File: src/rtl/cross_bar_pkg.sv
// Shared crossbar definitions: bus widths, the master requester state
// encoding and a small elaboration-time helper.
package cross_bar_pkg;

    localparam int ADDR_W = 32;
    localparam int DATA_W = 32;

    typedef enum logic [2:0] {
        IDLE = 3'd0,
        REQ  = 3'd1,
        ADDR = 3'd2,
        RESP = 3'd3,
        REL  = 3'd4
    } mreq_state_t;

    function automatic int max_int(input int a, input int b);
        return (a > b) ? a : b;
    endfunction

endpackage

File: src/rtl/cross_bar_down_counter.sv
// Loadable saturating down-counter, shared by the response timeout and the
// post-transaction request gap.
// Ports:
//   clk, aresetn  clock / asynchronous active-low reset
//   load          load load_val this cycle (takes priority over en)
//   load_val      value to load
//   en            decrement by one, holding at zero
//   count         current value
//   zero          count == 0
module cross_bar_down_counter #(
    parameter int W = 4
) (
    input  logic         clk,
    input  logic         aresetn,
    input  logic         load,
    input  logic [W-1:0] load_val,
    input  logic         en,
    output logic [W-1:0] count,
    output logic         zero
);

    always_ff @(posedge clk or negedge aresetn) begin
        if (!aresetn) begin
            count <= '0;
        end else if (load) begin
            count <= load_val;
        end else if (en && (count != '0)) begin
            count <= count - 1'b1;
        end
    end

    assign zero = (count == '0);

endmodule

File: src/rtl/cross_bar_master_req.sv
// Master-side requester for one crossbar master port. Takes one local command,
// requests the round-robin arbiter until granted, runs the slave address/ack
// and response phases, then releases req for REL_GAP cycles so the arbiter's
// falling-edge detector sees the release.
// Ports:
//   clk, aresetn                      clock / asynchronous active-low reset
//   cmd_valid/ready/wr/addr/wdata     local command handshake
//   req, grant                        this master's bit of the arbiter pair
//   s_req/s_wr/s_addr/s_wdata, s_ack  slave address phase
//   s_resp, s_rdata                   slave response strobe and read data
//   rsp_valid/rsp_rdata/rsp_err       one-cycle completion to the local side
//
// state | meaning
// IDLE  | ready for a local command
// REQ   | req high, waiting for grant
// ADDR  | granted, s_req high, waiting for s_ack
// RESP  | acked, waiting for s_resp or the response timeout
// REL   | req held low for the release gap
module cross_bar_master_req
    import cross_bar_pkg::*;
#(
    parameter int REL_GAP = 4,
    parameter int RESP_TO = 64
) (
    input  logic              clk,
    input  logic              aresetn,
    input  logic              cmd_valid,
    output logic              cmd_ready,
    input  logic              cmd_wr,
    input  logic [ADDR_W-1:0] cmd_addr,
    input  logic [DATA_W-1:0] cmd_wdata,
    output logic              req,
    input  logic              grant,
    output logic              s_req,
    output logic              s_wr,
    output logic [ADDR_W-1:0] s_addr,
    output logic [DATA_W-1:0] s_wdata,
    input  logic              s_ack,
    input  logic              s_resp,
    input  logic [DATA_W-1:0] s_rdata,
    output logic              rsp_valid,
    output logic [DATA_W-1:0] rsp_rdata,
    output logic              rsp_err
);

    localparam int TMR_W = $clog2(max_int(RESP_TO, REL_GAP) + 1);

    if (REL_GAP < 3) begin : g_rel_gap_check
        $error("cross_bar_master_req: REL_GAP must be at least 3");
    end

    mreq_state_t       state, state_nxt;
    logic              accept;
    logic              tmr_load, tmr_en, tmr_zero, tmr_done;
    logic [TMR_W-1:0]  tmr_val, tmr_count;

    logic              cmd_ready_nxt, req_nxt, s_req_nxt, s_wr_nxt;
    logic              rsp_valid_nxt, rsp_err_nxt;
    logic [ADDR_W-1:0] s_addr_nxt;
    logic [DATA_W-1:0] s_wdata_nxt, rsp_rdata_nxt;

    assign accept = cmd_valid && cmd_ready && (state == IDLE);

    // The FSM acts in the cycle the counter steps onto zero, so the timeout
    // fires RESP_TO cycles after the ack and req stays low exactly REL_GAP.
    assign tmr_done = tmr_zero || (tmr_count == TMR_W'(1));
    assign tmr_en   = (state == RESP) || (state == REL);

    cross_bar_down_counter #(.W(TMR_W)) u_timer (
        .clk      (clk),
        .aresetn  (aresetn),
        .load     (tmr_load),
        .load_val (tmr_val),
        .en       (tmr_en),
        .count    (tmr_count),
        .zero     (tmr_zero)
    );

    // State and output registers
    always_ff @(posedge clk or negedge aresetn) begin
        if (!aresetn) begin
            state     <= IDLE;
            cmd_ready <= 1'b1;
            req       <= 1'b0;
            s_req     <= 1'b0;
            s_wr      <= 1'b0;
            s_addr    <= '0;
            s_wdata   <= '0;
            rsp_valid <= 1'b0;
            rsp_rdata <= '0;
            rsp_err   <= 1'b0;
        end else begin
            state     <= state_nxt;
            cmd_ready <= cmd_ready_nxt;
            req       <= req_nxt;
            s_req     <= s_req_nxt;
            s_wr      <= s_wr_nxt;
            s_addr    <= s_addr_nxt;
            s_wdata   <= s_wdata_nxt;
            rsp_valid <= rsp_valid_nxt;
            rsp_rdata <= rsp_rdata_nxt;
            rsp_err   <= rsp_err_nxt;
        end
    end

    // Next state and timer control
    always_comb begin
        state_nxt = state;
        tmr_load  = 1'b0;
        tmr_val   = '0;
        case (state)
            IDLE: if (accept) state_nxt = REQ;
            REQ:  if (grant) state_nxt = ADDR;
            ADDR: begin
                // s_ack wins over a simultaneous grant drop
                if (s_ack) begin
                    state_nxt = RESP;
                    tmr_load  = 1'b1;
                    tmr_val   = TMR_W'(RESP_TO);
                end else if (!grant) begin
                    state_nxt = REQ;
                end
            end
            RESP: begin
                if (s_resp || ((RESP_TO != 0) && tmr_done)) begin
                    state_nxt = REL;
                    tmr_load  = 1'b1;
                    tmr_val   = TMR_W'(REL_GAP - 1);
                end
            end
            REL:  if (tmr_done) state_nxt = IDLE;
            default: state_nxt = IDLE;
        endcase
    end

    // Next values of the registered outputs
    always_comb begin
        cmd_ready_nxt = (state_nxt == IDLE);
        req_nxt       = (state_nxt == REQ) || (state_nxt == ADDR) || (state_nxt == RESP);
        s_req_nxt     = (state_nxt == ADDR);
        s_wr_nxt      = s_wr;
        s_addr_nxt    = s_addr;
        s_wdata_nxt   = s_wdata;
        rsp_valid_nxt = 1'b0;
        rsp_rdata_nxt = rsp_rdata;
        rsp_err_nxt   = rsp_err;
        if (accept) begin
            s_wr_nxt    = cmd_wr;
            s_addr_nxt  = cmd_addr;
            s_wdata_nxt = cmd_wdata;
        end
        if ((state == RESP) && (state_nxt == REL)) begin
            rsp_valid_nxt = 1'b1;
            // s_resp wins over a same-cycle timeout
            if (s_resp) begin
                rsp_err_nxt   = 1'b0;
                rsp_rdata_nxt = s_wr ? '0 : s_rdata;
            end else begin
                rsp_err_nxt   = 1'b1;
                rsp_rdata_nxt = '0;
            end
        end
    end

endmodule

File: config.mk
export PLATFORM = asap7
export DESIGN_NAME = cross_bar_master_req
export DESIGN_NICKNAME = d
export VERILOG_FILES = /design/src/rtl/cross_bar_pkg.sv /design/src/rtl/cross_bar_down_counter.sv /design/src/rtl/cross_bar_master_req.sv
export SDC_FILE = /design/constraint.sdc
export NUM_CORES = 1
export LEC_CHECK = 0
export BUFFER_PORTS_ARGS = -buffer_cell BUFx2_ASAP7_75t_R
export CAP_MARGIN = 20
export CELL_PAD_IN_SITES_DETAIL_PLACEMENT = 1
export CELL_PAD_IN_SITES_GLOBAL_PLACEMENT = 2
export CORE_MARGIN = 0.5
export CORE_UTILIZATION = 30
export CORNER = BC
export CTS_CLUSTER_SIZE = 14
export DETAILED_ROUTE_END_ITERATION = 8
export HOLD_SLACK_MARGIN = 12.0
export PLACE_DENSITY_LB_ADDON = 0.2
export SYNTH_ARGS = -nofsm -noshare
export SYNTH_HDL_FRONTEND = slang
export SYNTH_HIERARCHICAL = 1
export SYNTH_MINIMUM_KEEP_SIZE = 0
export SYNTH_SLANG_ARGS = --single-unit
export TNS_END_PERCENT = 10
File: constraint.sdc
# times in ps, capacitances in fF
create_clock -name clk -period 280 [get_ports clk]
set_input_delay 28 -clock clk [delete_from_list [all_inputs] [get_ports clk]]
set_output_delay 28 -clock clk [all_outputs]
set_load 5 [all_outputs]
==> metrics.txt, run 1 <==
deepest clock path buffer count=2; #FFs+latches synth=112; Worst Path Required=between 300 and 400 ps; wire per inst=1.70 um; switching share of power=0.425; min Tclk post-route=254 ps; Mean Syn Cell Area=0.144 um^2; Cell Int Power=between 0.0015 and 0.002 W; largest net degree at the start of global routing=39; diode count=0; commonest non-fill, non-tap cells in the layout=470 x BUFx2, 119 x INVx1, 112 x DFFASRHQNx1, 112 x TIEHIx1, 74 x AO21x1; Slew headroom=0.706; Pwr Density=29,100 nW/um^2; crit share post-route=0.906; CTS tree=built; row count=58; Synth cell types=34; first-pass GRT wire length=3210 um; clock slew at reported path FFs=roughly 24 ps; Finished Layout Cells=roughly 1,200; share of layout cells above drive strength 1=0.502; Chip Width=16.9 um; final setup violation count=0; dpl cells=945; yosys warns=33; DR iter-0 viols=114; gate count of the mapped netlist=530; Post-CTS Setup Bufs=0; Final Wtd Congestion=0.565; Fin Hold WS=16.6 ps; Die Span Y=16.9 um; via/cell ratio=5.65; sequential element share of the synthesized area=0.556; Core Area=249 um^2; total negative slack=0 ps; nets=1,208; residual DRC count=0; Lkg Pwr=54.3 nW; Slowest-stage cell, CP=DFFASRHQNx1; CP Launch Type=flop; worst-margin pin slew=94.1 ps; Most used DFF post-synth=DFFASRHQNx1; worst path cell trace=AND4x2 -> NAND2x1 -> INVx1 -> NOR2x1 -> AO21x1 -> INVx2 -> OR2x2 -> INVx1 -> OR2x2 -> OA21x2; CP bufs+invs=3; combinational power share=0.576; sequential power share=0.330; antenna viol nets, final=0; clk sinks=112; vias after detailed routing=6,933; H-Tree Level Count=3; RSZ-0062 raised after global routing=no; Remaining Overflow, GRT=0; CTS root buffer=BUFx4; Net Sw Power=between 0.001 and 0.0015 W; GRT Resource Usage Total=0.0854; Final Max Tran Viols=0; CP Class=flop to flop; crit end category=flop; worst path arrival time=292 ps; Mapped Area=76.3 um^2; power share of the clock group=0.094; die area=roughly 290 um^2; area grow syn2layout=55.8%; Worst-Skew Late Latency=51 ps; Async SR Flop Fraction=1.00; crit-path max cell delay=56 ps; CTS Buf Count=9; Hold/Removal Path Class=input port to flop; CP delay by family, top=simple AND/OR/NAND/NOR gates; maximum capacitance violations=0; # port buffers=roughly 200; 1st-pass router iterations=2; Initial Utilization=0.307; HPWL after DPL=1360 um; fmax=3940 MHz; commonest non-fill, non-tap cell in the layout=BUFx2; Worst Skew=4.26 ps; # IOs=roughly 210; critical path peak fanout=8; outcome=finished clean; vias in the first global route=6,774; final WL=2080 um; Fin. Hold Viols=0; peak supply drop=8.78 mV
-- registers in the layout, indices dropped and copies added (netlist names), 3 cells and up --
name / cells
rsp_rdata: 32
s_addr: 32
s_wdata: 32
state: 3
u_timer/count: 7
-- worst reg2reg max path: stages (launching register included) --
cell,delay [ps]
DFFASRHQNx1,56
AND4x2,29
NAND2x1,16
INVx1,11
NOR2x1,11
AO21x1,19
INVx2,9
OR2x2,24
INVx1,28
OR2x2,23
OA21x2,15
-- timing repair --
| action | CTS | global route |
|---|---|---|
| hold buffers | 193 | 72 |
| endpoints found under the setup margin | 0 | 0 |
| gates resized for setup | 0 | 0 |
| hold endpoints to repair | 124 | 38 |
-- cell usage after synthesis, types with 6 or more instances --
cell type | n | share of area
BUFx2 | 18 | 0.017
AO21x1 | 74 | 0.085
NAND2x1 | 6 | 0.0069
BUFx6f | 10 | 0.019
INVx1 | 119 | 0.068
AND4x1 | 36 | 0.048
DFFASRHQNx1 | 112 | 0.56
NOR2x1 | 66 | 0.076
AO21x2 | 30 | 0.040
AND3x1 | 7 | 0.0080
-- path summary, 6_finish.rpt --
kind / from / to / slack (ps) / depth (start not counted)
worst max-delay path: u_timer/count[2] / u_timer/count[4] / 26 / 10
worst min-delay path: s_ack / u_timer/count[6] / 17 / 4
worst max register to register: u_timer/count[2] / u_timer/count[4] / 26 / 10
worst min register to register: rsp_err / rsp_err / 42 / 1
max in group asynchronous: aresetn / s_addr[21] / 210 / 5
min in group asynchronous: aresetn / cmd_ready / 27 / 5
-- logic make-up (layout without fill, tap and decap cells) --
family / count (synthesis) / count (layout) / synth area share
and+or+nand+nor: 135 / 135 / 0.164
AOI/OAI and AO/OA: 123 / 123 / 0.160
xor gates and xnor gates: 2 / 2 / 0.00459
other: 3 / 116 / 0.00172
DFF: 112 / 112 / 0.556
buffers and inverters: 155 / 622 / 0.113
-- power by group through the flow --
stage	combinational (W)	sequential (W)	clock, W
floorplan	0.00134	0.00112	0
global placement	0.00168	0.00115	0
detailed placement	0.00169	0.00116	0
CTS	0.00196	0.00114	0.000334
global route	0.00208	0.00116	0.000348
finish	0.00199	0.00114	0.000324
-- area by class of cell --
cell class | instances | area, um^2
fill | 1814 | 130
clock inverter | 5 | 0.467
tap | 116 | 3.38
timing repair buffer | 485 | 35.8
clock buffer | 11 | 1.17
tie | 116 | 5.07
inverter | 121 | 5.32
multi-input combinational | 260 | 25.2
sequential | 112 | 42.5
-- through the flow --
stage | util | cell area, um^2 | worst slack (ps) | power, W
3_3_place_gp | 0.394 | 97.9 | 38.0 | 0.00283
5_1_grt | 0.478 | 119 | 19.1 | 0.00358
6_report | 0.478 | 119 | 26.3 | 0.00346
2_1_floorplan | - | 81.2 | 25.6 | 0.00246
3_5_place_dp | 0.394 | 97.9 | 32.2 | 0.00285
4_1_cts | 0.457 | 114 | 27.4 | 0.00344
-- routing by layer --
metal / vias to the layer above / track usage / routed length, um
M3: 384 / 0.176 / 1040
M5: 0 / 0.0239 / 75
M1: 2696 / - / -
M6: 0 / 0 / 0
M7: - / 0 / 0
M2: 3742 / 0.191 / 773
M4: 111 / 0.0270 / 189
Power figures use the tool's default switching activity.
==> run 2, diff against run 1 <==
- MAX_ROUTING_LAYER: default -> M5
==> metrics.txt, run 2 (synthesis gave the netlist of run 1 again) <==
outcome=finished clean; Fin Hold WS=16.4 ps; area of the multi-input gates=roughly 25 um^2; commonest non-fill, non-tap cell in the layout=BUFx2; largest registers=rsp_rdata x32, s_addr x32, s_wdata x32; Worst Skew=3.51 ps; Register Area=42.5 um^2; area grow syn2layout=55.7%; min Tclk post-route=251 ps; diode count=0; Final Wtd Congestion=roughly 0.61; Chip Width=16.9 um; Finished Layout Cells=1,225; fmax=3980 MHz; fillers=1,839; final WL=just over 2000 um; Worst Hold Depth=4; CP Capture Point=u_timer/count[2]; RSZ-0062 raised after global routing=no; vias in the first global route=6,658; 1st-pass router iterations=4; Lkg Pwr=54.3 nW; crit end category=flop; Remaining Overflow, GRT=0; share of layout cells above drive strength 1=0.501; Post-CTS Setup Bufs=0; reg2reg end=u_timer/count[2]; GRT Resource Usage Total=0.111; worst flop-to-flop path startpoint=u_timer/count[3]; hold_buf cts=193; worst-margin pin slew=90.2 ps; Slowest-stage cell, CP=DFFASRHQNx1; worst path cell trace=AND4x2 -> NAND2x1 -> INVx1 -> NOR2x1 -> AO21x1 -> INVx2 -> OR2x2 -> INVx1 -> OR2x2 -> OA21x2; H-Tree Level Count=3; crit path from=u_timer/count[3]; row count=just under 60; CP Launch Type=flop; crit-path max cell delay=between 50 and 60 ps; Reg2Reg Setup Slack=about 29 ps; wire per inst=around 1.7 um; residual DRC count=0; total stage count of the critical path=10; CTS Buf Count=9; nets=1,208; via/cell ratio=between 5 and 6; worst path arrival time=289 ps; total negative slack=0 ps; HPWL after DPL=1360 um; DR WL M3=1030 um; Core Area=~250 um^2; Final Max Tran Viols=0; Worst Path Required=about 320 ps; post-CTS resize count=0; deepest clock path buffer count=2; Initial Utilization=0.307; crit share post-route=0.898; worst reg-to-reg path cell count=10; CP delay by family, top=simple AND/OR/NAND/NOR gates; peak supply drop=8.75 mV; CTS tree=built; CP bufs+invs=3; commonest non-fill, non-tap cells in the layout=469 x BUFx2, 119 x INVx1, 112 x DFFASRHQNx1, 112 x TIEHIx1, 74 x AO21x1; Worst-Skew Late Latency=50 ps; CP Class=flop to flop; first-pass GRT wire length=roughly 3200 um; DR iter-0 viols=between 100 and 150; Hold/Removal Path Class=input port to flop; antenna viol nets, final=0; Pwr Density=29,000 nW/um^2; Die Span Y=16.9 um; clk sinks=112; maximum capacitance violations=0; final setup violation count=0; Slew headroom=0.718; largest net degree at the start of global routing=39; M4 WL=roughly 190 um; clock slew at reported path FFs=24 ps; dpl cells=around 950; Fin. Hold Viols=0; critical path peak fanout=8; CTS root buffer=BUFx4; routed length on M2=782 um; vias after detailed routing=6,815; # IOs=205; die area=~290 um^2; # port buffers=between 200 and 250
[run 2: changes by cell type in the layout (fill, tap and decap cells not counted), sizes merged]
cell,before,now
BUF,496,495
[run 2: final cells by class]
cell class                 instances  share of cell area
clock buffer                      10             0.00920
clock inverter                     5             0.00417
inverter                         121              0.0448
multi-input combinational        260               0.212
sequential                       112               0.357
tap                              116              0.0285
tie                              116              0.0427
timing repair buffer             485               0.301
[run 2: worst min path at each step]
stage	from	to	slack (ps)
floorplan	aresetn	cmd_ready	2
global placement	rsp_err	rsp_err	41
detailed placement	rsp_err	rsp_err	41
CTS	cmd_wdata[8]	s_wdata[8]	-12
global route	cmd_addr[1]	s_addr[1]	13
finish	cmd_addr[1]	s_addr[1]	16
[run 2: routing by layer]
| metal | vias to the layer above | GRT usage | share of wire |
|---|---|---|---|
| M5 | 0 | 0.0215 | 0.033 |
| M4 | 103 | 0.0273 | 0.093 |
| M7 | - | - | 0 |
| M6 | 0 | - | 0 |
| M2 | 3648 | 0.192 | 0.38 |
| M1 | 2695 | - | - |
| M3 | 369 | 0.176 | 0.50 |
[run 2: per-stage QoR]
step	area (um^2)	utilization	setup slack, ps	total power (W)
floorplan	81.2	-	25.6	0.00246
global placement	97.9	0.394	38.3	0.00283
detailed placement	97.9	0.394	35.1	0.00285
CTS	114	0.457	30.0	0.00343
global route	119	0.478	20.5	0.00358
finish	119	0.478	28.5	0.00345
[run 2: tightest hold or removal path, stage by stage]
cell	delay [ps]
BUFx2	10
BUFx2	12
OR3x1	19
OA21x2	12
[run 2: where the power goes]
| group | switching, W | internal, W |
|---|---|---|
| Sequential | 0.000188 | 0.000952 |
| Combinational | 0.00107 | 0.000923 |
| Clock | 0.000212 | 0.000108 |
